===== src/rtl/exe_pkg.sv =====
// exe_pkg: shared constants for the execute stage.
//   DW / RW_W     : default datapath and register-address widths
//   OP_*          : 5-bit opcode encodings
//   ST_*          : multiply FSM state encoding
package exe_pkg;

  localparam int DW   = 8;
  localparam int RW_W = 5;

  localparam logic [4:0] OP_ADD = 5'b00000;
  localparam logic [4:0] OP_SUB = 5'b00001;
  localparam logic [4:0] OP_AND = 5'b00010;
  localparam logic [4:0] OP_OR  = 5'b00011;
  localparam logic [4:0] OP_XOR = 5'b00100;
  localparam logic [4:0] OP_NOT = 5'b00101;
  localparam logic [4:0] OP_SLL = 5'b00110;
  localparam logic [4:0] OP_SRL = 5'b00111;
  localparam logic [4:0] OP_MOV = 5'b01000;
  localparam logic [4:0] OP_LD  = 5'b01001;
  localparam logic [4:0] OP_ST  = 5'b01010;
  localparam logic [4:0] OP_MUL = 5'b01011;
  localparam logic [4:0] OP_NOP = 5'b11111;

  localparam logic [0:0] ST_IDLE     = 1'b0;
  localparam logic [0:0] ST_MUL_BUSY = 1'b1;

endpackage


===== src/rtl/execute_stage_mul_seq.sv =====
// mul_seq: sequential shift-add multiplier, one partial product per cycle.
//   clk, reset : clock, synchronous active-high reset (aborts a multiply)
//   start      : load operands a, b and begin
//   count      : index of the iteration performed in the current cycle
//   done       : high in the cycle performing the last iteration
//   product    : full-width product; valid while done is high
module mul_seq #(
  parameter int DW = 8
) (
  input  logic                   clk,
  input  logic                   reset,
  input  logic                   start,
  input  logic [DW-1:0]          a,
  input  logic [DW-1:0]          b,
  output logic [$clog2(DW)-1:0]  count,
  output logic                   done,
  output logic [2*DW-1:0]        product
);

  localparam int CW = $clog2(DW);

  logic              busy_q;
  logic [CW-1:0]     cnt_q;
  logic [2*DW-1:0]   mcand_q;
  logic [DW-1:0]     mplier_q;
  logic [2*DW-1:0]   acc_q;
  logic [2*DW-1:0]   acc_next;

  // The last partial product is folded in combinationally so the result
  // is available in the same cycle that done is asserted.
  assign acc_next = mplier_q[0] ? (acc_q + mcand_q) : acc_q;
  assign done     = busy_q && (cnt_q == CW'(DW - 1));
  assign product  = acc_next;
  assign count    = cnt_q;

  always_ff @(posedge clk) begin
    if (reset) begin
      busy_q <= 1'b0;
      cnt_q  <= '0;
    end else if (start) begin
      busy_q <= 1'b1;
      cnt_q  <= '0;
    end else if (busy_q) begin
      if (done) begin
        busy_q <= 1'b0;
        cnt_q  <= '0;
      end else begin
        cnt_q  <= cnt_q + 1'b1;
      end
    end
  end

  always_ff @(posedge clk) begin
    if (start) begin
      mcand_q  <= {{DW{1'b0}}, a};
      mplier_q <= b;
      acc_q    <= '0;
    end else if (busy_q) begin
      mcand_q  <= mcand_q << 1;
      mplier_q <= mplier_q >> 1;
      acc_q    <= acc_next;
    end
  end

endmodule


===== src/rtl/execute_stage.sv =====
// execute_stage: ALU stage with EX/MEM forwarding, load-use stall and a
// multi-cycle sequential multiply.
//   clk, reset                     : clock, synchronous active-high reset
//   valid_dec, op_dec              : instruction slot and opcode from decode
//   A_dec, B_dec, imm_dec          : operands and immediate
//   RA_dec, RB_dec, RW_dec         : source / destination register numbers
//   imm_sel_dec                    : immediate replaces operand B in the ALU
//   mux_ans_dm, RW_dm              : memory-stage result for forwarding
//   ans_ex, B_Bypass, RW_ex        : registered result, store data, dest
//   mem_en_ex/mem_rw_ex/mem_mux_sel_ex : registered memory controls
//   flag_z, flag_c                 : registered zero / carry-borrow
//   stall_ex                       : combinational; decode holds while high
module execute_stage #(
  parameter int DW   = 8,
  parameter int RW_W = 5
) (
  input  logic            clk,
  input  logic            reset,
  input  logic            valid_dec,
  input  logic [4:0]      op_dec,
  input  logic [DW-1:0]   A_dec,
  input  logic [DW-1:0]   B_dec,
  input  logic [DW-1:0]   imm_dec,
  input  logic [RW_W-1:0] RA_dec,
  input  logic [RW_W-1:0] RB_dec,
  input  logic [RW_W-1:0] RW_dec,
  input  logic            imm_sel_dec,
  input  logic [DW-1:0]   mux_ans_dm,
  input  logic [RW_W-1:0] RW_dm,
  output logic [DW-1:0]   ans_ex,
  output logic [DW-1:0]   B_Bypass,
  output logic [RW_W-1:0] RW_ex,
  output logic            mem_en_ex,
  output logic            mem_rw_ex,
  output logic            mem_mux_sel_ex,
  output logic            flag_z,
  output logic            flag_c,
  output logic            stall_ex
);

  import exe_pkg::*;

  localparam int CW = $clog2(DW);

  logic [0:0]       state_q;
  logic [CW-1:0]    mul_count;
  logic             mul_done;
  logic [2*DW-1:0]  mul_product;
  logic             mul_start;

  logic [DW-1:0]    fwd_a;
  logic [DW-1:0]    fwd_b;
  logic [DW-1:0]    alu_b;
  logic             load_use;
  logic             is_mul;
  logic             accept;

  logic             alu_ok;
  logic [DW-1:0]    alu_res;
  logic             alu_c;
  logic             alu_upd_flags;
  logic             alu_mem_en;
  logic             alu_mem_rw;
  logic             alu_mem_sel;
  logic [RW_W-1:0]  alu_rw;

  // A loaded value in EX is not yet available, so EX forwarding is skipped
  // for loads; that case is covered by the load-use stall instead.
  always_comb begin
    fwd_a = A_dec;
    if (RA_dec == RW_ex && RW_ex != '0 && !mem_mux_sel_ex) fwd_a = ans_ex;
    else if (RA_dec == RW_dm && RW_dm != '0)               fwd_a = mux_ans_dm;

    fwd_b = B_dec;
    if (RB_dec == RW_ex && RW_ex != '0 && !mem_mux_sel_ex) fwd_b = ans_ex;
    else if (RB_dec == RW_dm && RW_dm != '0)               fwd_b = mux_ans_dm;
  end

  assign alu_b    = imm_sel_dec ? imm_dec : fwd_b;
  assign load_use = valid_dec && mem_mux_sel_ex && (RW_ex != '0) &&
                    ((RA_dec == RW_ex) || (!imm_sel_dec && (RB_dec == RW_ex)));
  assign is_mul   = valid_dec && (op_dec == OP_MUL);

  // Load-use is resolved before a multiply may start.
  assign mul_start = !reset && (state_q == ST_IDLE) && is_mul && !load_use;
  assign accept    = (state_q == ST_IDLE) && valid_dec && !load_use && !is_mul;

  // Stall drops in the final multiply iteration so decode advances exactly
  // at the edge that writes the product.
  always_comb begin
    stall_ex = 1'b0;
    if (!reset) begin
      if (state_q == ST_IDLE) stall_ex = load_use || is_mul;
      else                    stall_ex = (mul_count != CW'(DW - 1));
    end
  end

  always_comb begin
    alu_ok        = 1'b1;
    alu_res       = '0;
    alu_c         = 1'b0;
    alu_upd_flags = 1'b1;
    alu_mem_en    = 1'b0;
    alu_mem_rw    = 1'b0;
    alu_mem_sel   = 1'b0;
    alu_rw        = RW_dec;
    case (op_dec)
      OP_ADD: {alu_c, alu_res} = {1'b0, fwd_a} + {1'b0, alu_b};
      // Bit DW of the widened difference is the borrow.
      OP_SUB: {alu_c, alu_res} = {1'b0, fwd_a} - {1'b0, alu_b};
      OP_AND: alu_res = fwd_a & alu_b;
      OP_OR:  alu_res = fwd_a | alu_b;
      OP_XOR: alu_res = fwd_a ^ alu_b;
      OP_NOT: alu_res = ~fwd_a;
      OP_SLL: alu_res = fwd_a << alu_b[2:0];
      OP_SRL: alu_res = fwd_a >> alu_b[2:0];
      OP_MOV: alu_res = alu_b;
      OP_LD: begin
        alu_res       = fwd_a + imm_dec;
        alu_upd_flags = 1'b0;
        alu_mem_en    = 1'b1;
        alu_mem_sel   = 1'b1;
      end
      OP_ST: begin
        alu_res       = fwd_a + imm_dec;
        alu_upd_flags = 1'b0;
        alu_mem_en    = 1'b1;
        alu_mem_rw    = 1'b1;
        alu_rw        = '0;
      end
      default: alu_ok = 1'b0;
    endcase
  end

  mul_seq #(.DW(DW)) u_mul (
    .clk     (clk),
    .reset   (reset),
    .start   (mul_start),
    .a       (fwd_a),
    .b       (fwd_b),
    .count   (mul_count),
    .done    (mul_done),
    .product (mul_product)
  );

  // ---- decode -> execute register boundary ----
  always_ff @(posedge clk) begin
    if (reset) begin
      state_q        <= ST_IDLE;
      ans_ex         <= '0;
      B_Bypass       <= '0;
      RW_ex          <= '0;
      mem_en_ex      <= 1'b0;
      mem_rw_ex      <= 1'b0;
      mem_mux_sel_ex <= 1'b0;
      flag_z         <= 1'b0;
      flag_c         <= 1'b0;
    end else begin
      // Bubble by default; flags hold.
      ans_ex         <= '0;
      B_Bypass       <= '0;
      RW_ex          <= '0;
      mem_en_ex      <= 1'b0;
      mem_rw_ex      <= 1'b0;
      mem_mux_sel_ex <= 1'b0;
      if (state_q == ST_MUL_BUSY) begin
        if (mul_done) begin
          state_q <= ST_IDLE;
          ans_ex  <= mul_product[DW-1:0];
          RW_ex   <= RW_dec;
          flag_z  <= (mul_product[DW-1:0] == '0);
          flag_c  <= |mul_product[2*DW-1:DW];
        end
      end else if (mul_start) begin
        state_q <= ST_MUL_BUSY;
      end else if (accept && alu_ok) begin
        ans_ex         <= alu_res;
        B_Bypass       <= fwd_b;
        RW_ex          <= alu_rw;
        mem_en_ex      <= alu_mem_en;
        mem_rw_ex      <= alu_mem_rw;
        mem_mux_sel_ex <= alu_mem_sel;
        if (alu_upd_flags) begin
          flag_z <= (alu_res == '0);
          flag_c <= alu_c;
        end
      end
    end
  end

endmodule


===== config.mk =====
export PLATFORM = ihp-sg13g2
export DESIGN_NAME = execute_stage
export DESIGN_NICKNAME = d
export VERILOG_FILES = /design/src/rtl/exe_pkg.sv /design/src/rtl/execute_stage_mul_seq.sv /design/src/rtl/execute_stage.sv
export SDC_FILE = /design/constraint.sdc
export NUM_CORES = 1
export LEC_CHECK = 0
export BUFFER_PORTS_ARGS = -buffer_cell sg13g2_buf_2
export CAP_MARGIN = 20
export CORE_MARGIN = 22
export CORE_UTILIZATION = 45
export CTS_CLUSTER_SIZE = 5
export DETAILED_ROUTE_END_ITERATION = 8
export PLACE_DENSITY_LB_ADDON = 0.05
export SYNTH_ARGS = -nofsm -noshare
export SYNTH_HDL_FRONTEND = slang
export SYNTH_HIERARCHICAL = 1
export SYNTH_SLANG_ARGS = --single-unit

===== constraint.sdc =====
create_clock -name clk -period 6.9 [get_ports clk]
set_input_delay 1.38 -clock clk [delete_from_list [all_inputs] [get_ports clk]]
set_output_delay 1.38 -clock clk [all_outputs]
set_load 0.005 [all_outputs]

Word-level counts from Yosys, hierarchy flattened
Index checks and enable logic that the tools add are counted.
{ "totals": {"regBits": 71, "inputBits": 61, "out_inout_bits": 27, "wordCells": 130} }
{ "op_classes": {"addsub": 5, "eq_ne": 20, "n_shift": 2, "n_mux": 43, "bitwise_logic": 6, "n_reduce_logical": 39} }
{ "op_table": {"columns": ["op", "n"], "rows": [
  ["two-way mux 8 bit", 13],
  ["case mux 8 bit (10 select lines)", 1],
  ["two-way mux 5 bit", 5],
  ["two-way mux 1 bit", 21],
  ["== test 5 x 3 -> 1 bit, second input constant", 4],
  ["== test 5 x 4 -> 1 bit, second input constant", 4],
  ["== test 5 bit", 4],
  ["logical AND 1 bit", 19],
  ["adder 16 bit", 1],
  ["logical NOT 8 bit", 2],
  ["two-way mux 16 bit", 1],
  ["OR reduction 11 bit", 1],
  ["== test 5 x 2 -> 1 bit, second input constant", 2],
  ["nonzero test 5 bit", 2],
  ["adder 8 x 8 -> 9 bit", 1],
  ["subtractor 8 x 8 -> 9 bit", 1],
  ["adder 8 bit", 1],
  ["bitwise AND 8 bit", 1],
  ["NOT 8 bit", 1],
  ["OR 8 bit", 1],
  ["OR reduction 8 bit", 1],
  ["left shift 8 x 3 -> 8 bit", 1],
  [">> shifter 8 x 3 -> 8 bit", 1],
  ["bitwise XOR 8 bit", 1],
  ["other kinds (16)", 25]
]} }

Depth between registers and ports, before layout
Gate-level depths: netlist of the first run.
{ "logic_depth": {"depth_word": 12, "ltp_mapped": 17, "depth_no_buf": 14} }

Modules after synthesis
The synthesis of the first run kept the hierarchy.
{ "modules_own_cells": {"columns": ["module", "instances", "cells_each", "area_per_inst_um2", "seq_area_each_um2"], "rows": [
  ["execute_stage", 1, 674, 7951.3, 1322.7],
  ["mul_seq", 1, 368, 5247.0, 2155.5]
]} }

Least setup slack after synthesis of the first run
No wires, ideal clock.
{ "synth_timing": {"kind": "in2out", "from": "input port RA_dec[0]", "to": "output port stall_ex", "t_arrival_ns": 2.112, "required_ns": 5.520, "path_slack_ns": 3.408, "path_stages": 8, "n_path_buf": 1, "cell_sequence": "xor2_1 > nor4_1 > buf_2 > nand2_1 > o21ai_1 > a21o_1 > nor2b_1 > nor3_1"} }
{ "synth_via": {"elab_chain_cells": 6} }
{ "synth_rtl": {"columns": ["element", "line_no", "source"], "rows": [
  ["from (decl)", "execute_stage.sv:24", "input logic [RW_W-1:0] RA_dec,"],
  ["== test 5 bit", "execute_stage.sv:81", "((RA_dec == RW_ex) || (!imm_sel_dec && (RB_dec == RW_ex)));"],
  ["logical OR 1 bit", "execute_stage.sv:81", null],
  ["logical AND 1 bit", "execute_stage.sv:80", "assign load_use = valid_dec && mem_mux_sel_ex && (RW_ex != '0) &&"],
  ["logical OR 1 bit", "execute_stage.sv:93", "if (state_q == ST_IDLE) stall_ex = load_use || is_mul;"],
  ["two-way mux 1 bit", "execute_stage.sv:93", null],
  ["two-way mux 1 bit", "execute_stage.sv:92", "if (!reset) begin"],
  ["to (decl)", "execute_stage.sv:38", "output logic stall_ex"]
]} }
Every way passes these cells.

Final worst setup path of the first run
Ends and elaborated chain as after synthesis.

==> results of run 1 <==
[layout make-up]
class,count,share of cell area
clock buffer,17,0.0496
clock inverter,9,0.00324
inverter,59,0.0214
multi-input combinational,829,0.577
sequential,71,0.230
tie,71,0.0341
timing repair buffer,154,0.0845
[metrics by stage]
| step | area (um^2) | total power, mW |
|---|---|---|
| floorplan | 13700 | 1.13 |
| global placement | 14300 | 1.26 |
| detailed placement | 14300 | 1.26 |
| CTS | 15100 | 1.77 |
| global route | 15100 | 1.87 |
| finish | 15100 | 1.76 |
[power groups by stage]
stage / logic, mW / clock network (mW) / registers [mW]
after floorplan: 0.430 / 0 / 0.699
after global placement: 0.540 / 0 / 0.719
after detailed placement: 0.542 / 0 / 0.719
after CTS: 0.545 / 0.511 / 0.715
after global routing: 0.613 / 0.528 / 0.725
final: 0.549 / 0.500 / 0.714
[metal layers]
layer / GRT usage / up-vias
Metal5: 0 / -
Metal4: 0 / 9
Metal3: 0.171 / 197
Metal2: 0.215 / 3556
Metal1: - / 3912
[layout by cell type (no fill, tap or decap), types with 3 or more instances in the layout]
cell type | Yosys | routed
a21o_1 | 23 | 23
a21oi_1 | 60 | 60
a221oi_1 | 32 | 32
a22oi_1 | 38 | 38
and2_1 | 37 | 37
and3_1 | 11 | 11
and4_1 | 13 | 13
buf_1 | 51 | 67
buf_16 | 0 | 16
buf_2 | 26 | 87
dfrbpq_1 | 71 | 71
inv_1 | 58 | 67
mux2_1 | 33 | 33
mux4_1 | 5 | 5
nand2_1 | 117 | 117
nand2_2 | 3 | 3
nand2b_1 | 26 | 26
nand3_1 | 39 | 39
nand3b_1 | 4 | 4
nand4_1 | 8 | 8
nor2_1 | 93 | 93
nor2b_1 | 31 | 31
nor3_1 | 38 | 38
nor3_2 | 4 | 4
nor4_1 | 16 | 16
nor4_2 | 6 | 6
o21ai_1 | 77 | 77
or2_1 | 17 | 17
or3_1 | 7 | 7
tiehi | 2 | 71
xnor2_1 | 46 | 46
xor2_1 | 36 | 36
[synthesized netlist by cell type (2+ instances only)]
library cell and number:
xnor2_1 46, a221oi_1 32, or2_1 17, a22oi_1 38, dfrbpq_1 71, o21ai_1 77, nand2b_1 26, and2_1 37
nor2b_1 31, and4_1 13, a21o_1 23, nor3_2 4, nand2_1 117, mux2_1 33, nand3b_1 4, buf_1 51
nor4_1 16, nor4_2 6, or4_1 2, tiehi 2, a21oi_1 60, nand4_1 8, nand3_1 39, or3_1 7
a21oi_2 2, nor2_1 93, xor2_1 36, buf_2 26, buf_4 3, nor3_1 38, inv_1 58, and3_1 11
nand2_2 3, mux4_1 5
[final timing paths]
kind,startpoint,end,slack (ps),cells past startpoint
worst max-delay path,RA_dec[0],stall_ex,2830,9
worst min register to register,u_mul/mplier_q[7],u_mul/mplier_q[7],310,2
worst min-delay path,u_mul/mplier_q[7],u_mul/mplier_q[7],310,2
worst max register to register,RW_ex[4],flag_z,3810,15
[state kept, by name (all words and copies together) (netlist names)]
signal / flops
u_mul/acc_q: 16
u_mul/count: 3
ans_ex: 8
u_mul/busy_q: 1
mem_mux_sel_ex: 1
RW_ex: 5
u_mul/mcand_q: 16
mem_en_ex: 1
B_Bypass: 8
mem_rw_ex: 1
u_mul/mplier_q: 8
flag_z: 1
flag_c: 1
state_q: 1
[worst max-delay path, cell delays in order]
cell and delay (ps):
buf_2 70, xor2_1 100, nor4_1 410, nand2_1 150, o21ai_1 80, a21o_1 170
nor2b_1 60, nor3_1 150, buf_2 130
[kinds of logic after synthesis]
kind of cell           share of synthesized area
flip-flops                                 0.264
other                                    0.00110
XOR/XNOR                                  0.0902
multiplexers                              0.0613
buffers and inverters                     0.0755
AO/OA/AOI/OAI                              0.186
AND/OR/NAND/NOR                            0.322
==> flow_summary.json, run 1 <==
{
  "outcome": "finished, violations left",
  "violations": "fanout limit",
  "worst_hold_slack_ps": 313,
  "post-route-worst-setup-slack_ps": 2830,
  "postcts_setup_bufs": 0,
  "vias_in_the_first_global_route": 7680,
  "first_pass_iters": 5,
  "areaGrowthSynthToFinish_pct": 14.4,
  "drtIter0Drc": 495,
  "synth_seq_cells": 71,
  "metal2_length_mm": 15.1,
  "floorplan.die.height_um": 215,
  "power.combinational.fraction": 0.311,
  "root_buffer": "buf_8",
  "clock_path_buffers": 2,
  "pre_cts_slack_ps": 2670,
  "grt_remaining_overflow": 0,
  "floorplan.initialDensity": 0.454,
  "area_occupied_by_registers_um2": 3480,
  "clock-skew-final_ps": 5.47,
  "pwr_density_cell_nw_per_um2": 117,
  "switching_share": 0.295,
  "transition_time_of_the_tightest_slew_check_pin_ps": 516,
  "hold_violations": 0,
  "core_box_area_um2": 29100,
  "fill_cells": 1773,
  "fp-row-count": 45,
  "post-route-min-period_ps": 4070,
  "h-tree-depth": 4,
  "maxSlewHeadroom": 0.794,
  "end_kind": "output port",
  "final_layout_size_suffix_gt1_frac": 0.103,
  "worst_hold_path_type": "flop to flop",
  "total_switching_power_mw": 0.520,
  "setup_viol": 0,
  "clkLatencyLatePin_ps": 300,
  "crit_path_max_fanout": 4,
  "synth-seq-area-share": 0.264,
  "port-buffer-count": 87,
  "tap-cell-count": 0,
  "worst_setup_path_start_kind": "input port",
  "clock_sink_count": 71,
  "max-cap-violations": 0,
  "drv_fanout": 1,
  "cts_made_buffers": 17,
  "static-leakage-power_nw": 935,
  "rsz0062_at_grt": "false",
  "netlist_top_cells_area": "dfrbpq_1, nand2_1, o21ai_1, nor2_1, xnor2_1",
  "yosys.cell_types.count": 41,
  "share_seq_of_total_power": 0.405,
  "route.detailed.drc": 0,
  "die_w_um": 215,
  "finish.net_count": 1264,
  "clock_power_share": 0.284,
  "metal3_wirelength_mm": 16.8,
  "yosys.area.top_type": "dfrbpq_1",
  "dr_wl_metal4_mm": 1.10,
  "post_synth_inst_count": 1042,
  "die-area_um2": 46300,
  "worstSetupPathType": "input port to output port",
  "ratio_of_final_minimum_period_to_clock_period": 0.590,
  "wire_length_of_the_first_global_routing_pass_mm": 50.7,
  "ctsHoldBuffers": 0,
  "post_synth_top_area_share": 0.264,
  "place_hpwl_mm": 27.4,
  "cts_resized": 0,
  "number_of_vias_per_cell": 6.34,
  "final.setup.tns_ps": 0,
  "boundaryPins": 88,
  "final_util": 0.520,
  "instances_no_fill": 1210,
  "diodes": 0,
  "routed_via_count": 7674,
  "critPathRequiredTime_ps": 5520,
  "tritoncts": "done",
  "top_layer_used": "Metal5",
  "max_freq_mhz": 246,
  "postSynth.topFlopCell": "dfrbpq_1",
  "post-place-cells": 1184,
  "multi_input_area_um2": 8710,
  "yosys_warnings": 4,
  "mean_instance_size_in_the_synthesized_netlist_um2": 12.7,
  "finalMaxSlewViolations": 0,
  "global_route_usage_over_all_layers": 0.0954,
  "ant_nets": 0,
  "cp.arrival_ps": 2690,
  "antenna_found_initial": 0,
  "routabilityCongestion": 0.525,
  "wirelength_mm": 33.1,
  "ir_worst_vdd_mv": 8.44,
  "clkSlewWorstSetupHoldPaths_ps": 30,
  "route.detailed.wl_per_inst_um": 27.3,
  "grt_start_max_net_pins": 17,
  "power_report.internal_total_mw": 1.24,
  "synth.cell_area_um2": 13200
}
No activity file was read; power rests on OpenSTA's default activity.
==> run 2, diff against run 1 <==
Settings changed: ABC_AREA from default to 1.
Clock period 6.9 ns to 3.3 ns, I/O delays scaled along.
==> flow_summary.json, run 2 <==
{
  "hold_violations": 0,
  "ant_nets": 0,
  "floorplan.initialDensity": 0.459,
  "mean_instance_size_in_the_synthesized_netlist_um2": 11.5,
  "tritoncts": "done",
  "metal2_length_mm": 13.0,
  "pwr_density_cell_nw_per_um2": 256,
  "route.detailed.wl_per_inst_um": 23.8,
  "crit_path_max_fanout": 8,
  "grt_start_max_net_pins": 17,
  "clock_sink_count": 71,
  "root_buffer": "buf_8",
  "clock_path_buffers": 2,
  "pre_cts_slack_ps": 104,
  "boundaryPins": 88,
  "yosys.cell_types.count": 34,
  "first_pass_iters": 5,
  "diodes": 0,
  "worstSetupPathType": "input port to flop",
  "maxSlewHeadroom": 0.826,
  "total_switching_power_mw": 0.972,
  "vias_in_the_first_global_route": 6618,
  "finalMaxSlewViolations": 0,
  "final.setup.tns_ps": 0,
  "share_seq_of_total_power": 0.421,
  "clock-skew-final_ps": 2.74,
  "h-tree-depth": 4,
  "global_route_usage_over_all_layers": 0.0927,
  "regToRegStartpoint": "RW_ex[4]",
  "clkLatencyLatePin_ps": 300,
  "floorplan.die.height_um": 202,
  "core_box_area_um2": 24500,
  "synth-seq-area-share": 0.310,
  "postcts_setup_bufs": 0,
  "setup_viol": 0,
  "cts_made_buffers": 17,
  "ctsHoldBuffers": 0,
  "post-route-min-period_ps": 2920,
  "grt_remaining_overflow": 0,
  "dr_wl_metal4_mm": 1.32,
  "post_synth_top_area_share": 0.310,
  "critPathRequiredTime_ps": 3470,
  "route.detailed.drc": 0,
  "cp.arrival_ps": 3090,
  "worstHoldStart": "u_mul/count[1]",
  "drv_fanout": 1,
  "routabilityCongestion": 0.570,
  "final_layout_size_suffix_gt1_frac": 0.144,
  "port-buffer-count": 87,
  "post-route-worst-setup-slack_ps": 379,
  "max-cap-violations": 0,
  "reg_top3": "u_mul/acc_q: 16 flops, u_mul/mcand_q: 16 flops",
  "number_of_vias_per_cell": 5.70,
  "power.combinational.fraction": 0.275,
  "drtIter0Drc": 371,
  "postSynth.topFlopCell": "dfrbpq_1",
  "max_freq_mhz": 342,
  "antenna_found_initial": 0,
  "synth_top_cells_by_count": "nand2_1, inv_1, nor2_1",
  "tap-cell-count": 0,
  "synth_seq_cells": 71,
  "static-leakage-power_nw": 745,
  "synth.cell_area_um2": 11200,
  "die_w_um": 202,
  "yosys_warnings": 4,
  "worst_hold_slack_ps": 304,
  "rsz0062_at_grt": "false",
  "post_synth_inst_count": 979,
  "end_kind": "flop",
  "most_used_cells_in_the_layout_excluding_fill_and_tap_cells": "nand2_1, inv_1, nor2_1, buf_2, nand3_1",
  "yosys.area.top_type": "dfrbpq_1",
  "violations": "fanout limit",
  "areaGrowthSynthToFinish_pct": 19.4,
  "ratio_of_final_minimum_period_to_clock_period": 0.885,
  "clock_power_share": 0.304,
  "finish.net_count": 1237,
  "top_layer_used": "Metal5",
  "power_report.internal_total_mw": 2.47,
  "place_hpwl_mm": 23.6,
  "netlist_top_cells_area": "dfrbpq_1, nand2_1, nand3_1, inv_1, o21ai_1",
  "transition_time_of_the_tightest_slew_check_pin_ps": 437,
  "final_util": 0.548,
  "ir_worst_vdd_mv": 6.22,
  "overall_power_after_layout_mw": 3.44,
  "wirelength_mm": 28.2,
  "mostFrequentLayoutCell": "nand2_1",
  "worst_setup_path_startpoint": "RW_dm[3]",
  "switching_share": 0.282,
  "die-area_um2": 40800,
  "wire_length_of_the_first_global_routing_pass_mm": 43.6,
  "worst_hold_path_type": "flop to flop",
  "yosysMostFrequentCell": "nand2_1",
  "worst_setup_path_start_kind": "input port",
  "metal3_wirelength_mm": 13.8,
  "outcome": "finished, violations left",
  "clkSlewWorstSetupHoldPaths_ps": 30,
  "fp-row-count": 41,
  "routed_via_count": 6749,
  "cts_resized": 0
}
## run 2: changes by cell type in the layout (fill, tap and decap cells not counted), moves of 17 or more
| cell | before | now |
|---|---|---|
| a21o_1 | 23 | 2 |
| a221oi_1 | 32 | 7 |
| and2_1 | 37 | 9 |
| buf_1 | 67 | 47 |
| inv_1 | 67 | 136 |
| mux2_1 | 33 | 2 |
| nand2_1 | 117 | 218 |
| nand2_2 | 3 | 40 |
| nand3_1 | 39 | 81 |
| nor3_1 | 38 | 21 |
| or2_1 | 17 | 0 |
| xnor2_1 | 46 | 25 |
| xor2_1 | 36 | 18 |
## run 2: layout make-up
type                            instances  area [um^2]
Clock buffer                           17          749
Clock inverter                          9         49.0
Fill cell                            1504        11100
Inverter                              134          757
Multi-Input combinational cell        744         6720
Sequential cell                        71         3480
Tie cell                               71          515
Timing Repair Buffer                  137         1160
## run 2: final timing paths
path / slack, ps / end / cells past startpoint
min: 300 / u_mul/count[1] / 2
min reg2reg: 300 / u_mul/count[1] / 2
max reg2reg: 600 / flag_z / 22
max: 380 / flag_z / 25
## run 2: layer usage
layer | track usage | vias up
Metal5 | 0 | -
Metal4 | 0.00236 | 11
Metal3 | 0.162 | 195
Metal2 | 0.212 | 3009
Metal1 | - | 3534
## run 2: cells by family after synthesis
family | Yosys count | share of synthesized area
flops | 71 | 0.310
other cells | 2 | 0.00129
buf+inv | 162 | 0.0917
mux | 2 | 0.00323
xor+xnor | 43 | 0.0555
simple gates | 541 | 0.402
compound gates | 158 | 0.136
## run 2: power by group through the flow
stage	Sequential [mW]	Combinational, mW	Clock, mW
after floorplan	1.44	0.727	0
after global placement	1.46	0.937	0
after detailed placement	1.46	0.940	0
after CTS	1.45	0.944	1.06
after global routing	1.46	1.07	1.10
final	1.45	0.948	1.04
## run 2: critical path: stages
cell	delay, ps
buf_2	80
nor2_1	50
nand2b_1	50
nor2b_2	40
nor2_1	120
nand2_2	130
buf_2	140
nor2b_1	70
nor2_1	50
a22oi_1	340
buf_1	220
nor2_2	70
nor2b_1	90
nand3_1	150
nand2_1	80
nand2_2	70
nand2_1	50
nand2_2	70
nand2_1	50
nand2_2	70
nand3_1	50
nand3_1	170
nor2_2	90
nand2_2	70
a21oi_2	60
## run 2: stage by stage
step	instances	area, um^2
after floorplan	1048	11700
after CTS	1183	13400
after global routing	1183	13400
final	1183	13400
after global placement	1157	12600
after detailed placement	1157	12600
==> run 3, diff against run 2 <==
Settings changed: ABC_AREA 1 to default, CORE_UTILIZATION 45 to 40.
==> flow_summary.json, run 3 (same netlist as run 1, synthesis figures left out) <==
{
  "route.detailed.wl_per_inst_um": 28.0,
  "die-area_um2": 50900,
  "end_kind": "flop",
  "grt_start_max_net_pins": 17,
  "tritoncts": "done",
  "pwr_density_cell_nw_per_um2": 241,
  "clkSlewWorstSetupHoldPaths_ps": 30,
  "rsz0062_at_grt": "false",
  "worst_setup_path_start_kind": "input port",
  "max_freq_mhz": 322,
  "worst_setup_path_startpoint": "RA_dec[0]",
  "diodes": 0,
  "mostFrequentLayoutCell": "nand2_1",
  "ratio_of_final_minimum_period_to_clock_period": 0.942,
  "instances_no_fill": 1250,
  "tap-cell-count": 0,
  "worstSetupPathType": "input port to flop",
  "reg2regPathDepth": 13,
  "routed_via_count": 7769,
  "wire_length_of_the_first_global_routing_pass_mm": 52.7,
  "ant_nets": 0,
  "fp-row-count": 47,
  "clock_sink_count": 71,
  "post-place-cells": 1224,
  "violations": "fanout limit",
  "clock_path_buffers": 2,
  "worst_hold_path_type": "flop to flop",
  "ir_worst_vdd_mv": 3.15,
  "boundaryPins": 88,
  "final_layout_size_suffix_gt1_frac": 0.113,
  "wirelength_mm": 35.0,
  "postcts_setup_bufs": 0,
  "most_used_cells_in_the_layout_excluding_fill_and_tap_cells": "nand2_1, buf_2, nor2_1",
  "vias_in_the_first_global_route": 7772,
  "outcome": "finished, violations left",
  "post-route-min-period_ps": 3110,
  "number_of_vias_per_cell": 6.22,
  "setup_viol": 0,
  "crit_path_max_fanout": 8,
  "reg_top3": "u_mul/acc_q: 16 flops, u_mul/mcand_q: 16 flops",
  "hold_violations": 0,
  "placed_cell_area_um2": 14600,
  "first_pass_iters": 4,
  "grt_remaining_overflow": 0,
  "clkLatencyLatePin_ps": 300,
  "maxSlewHeadroom": 0.830,
  "multi_input_area_um2": 8710,
  "drtIter0Drc": 462,
  "regToRegSetupSlack_ps": 380,
  "ctsHoldBuffers": 0,
  "die_w_um": 226,
  "clock-skew-final_ps": 10.3,
  "finish.net_count": 1304,
  "cts_made_buffers": 17,
  "routabilityCongestion": 0.578,
  "area_occupied_by_registers_um2": 3480,
  "global_route_usage_over_all_layers": 0.0898,
  "transition_time_of_the_tightest_slew_check_pin_ps": 426,
  "h-tree-depth": 4,
  "static-leakage-power_nw": 1110,
  "core_box_area_um2": 32200,
  "antenna_found_initial": 0,
  "finalInstanceArea_um2": 15400,
  "finalMaxSlewViolations": 0,
  "crit_path_end": "flag_z",
  "max-cap-violations": 0,
  "drv_fanout": 1,
  "overall_power_after_layout_mw": 3.72,
  "worst_hold_slack_ps": 311,
  "floorplan.die.height_um": 226,
  "areaGrowthSynthToFinish_pct": 16.8,
  "place_hpwl_mm": 29.0,
  "cts_resized": 0,
  "fill_cells": 2021,
  "cp.arrival_ps": 3280,
  "regToRegStartpoint": "RW_ex[4]",
  "r2r-end": "flag_z",
  "root_buffer": "buf_8",
  "route.detailed.drc": 0,
  "floorplan.initialDensity": 0.409,
  "critPathRequiredTime_ps": 3470,
  "port-buffer-count": 87,
  "final_util": 0.478
}
-- run 3: power by group --
part,switching [mW],internal [mW]
clock,0.319,0.733
combinational,0.664,0.510
sequential,0.127,1.37
-- run 3: layout make-up --
| type | count | share of cell area |
|---|---|---|
| Clock buffer | 17 | 0.0486 |
| Timing Repair Buffer | 194 | 0.103 |
| Multi-Input combinational cell | 829 | 0.565 |
| Inverter | 59 | 0.0209 |
| Clock inverter | 9 | 0.00318 |
| Tie cell | 71 | 0.0334 |
| Sequential cell | 71 | 0.226 |
-- run 3: worst min-delay path by stage --
stage	startpoint	endpoint	depth (start not counted)
floorplan	flag_c	flag_c	2
finish	u_mul/mplier_q[7]	u_mul/mplier_q[7]	2
global route	u_mul/mplier_q[7]	u_mul/mplier_q[7]	2
detailed placement	u_mul/mplier_q[7]	u_mul/mplier_q[7]	2
CTS	u_mul/mplier_q[7]	u_mul/mplier_q[7]	2
global placement	u_mul/mplier_q[7]	u_mul/mplier_q[7]	2
-- run 3: metrics by stage --
step | TNS [ps] | worst slack, ps
floorplan | 0 | 552
global placement | 0 | 27.7
detailed placement | -26.6 | -26.6
CTS | 0 | 254
global route | 0 | 63.8
finish | 0 | 192
-- run 3: layer usage --
layer | track usage | vias to the layer above | wire (um)
Metal5 | 0 | - | 0
Metal1 | - | 4004 | -
Metal4 | 0 | 0 | 770
Metal2 | 0.199 | 3617 | 16400
Metal3 | 0.164 | 148 | 17800
-- run 3: worst max-delay path, cell delays in order --
cell and delay, ps:
buf_2 70, xor2_1 100, nor4_1 360, buf_1 230, and2_1 200, a22oi_1 240
buf_2 190, mux2_1 130, mux4_1 210, a221oi_1 260, and3_1 180, and4_1 170
and4_1 170, a21o_1 100
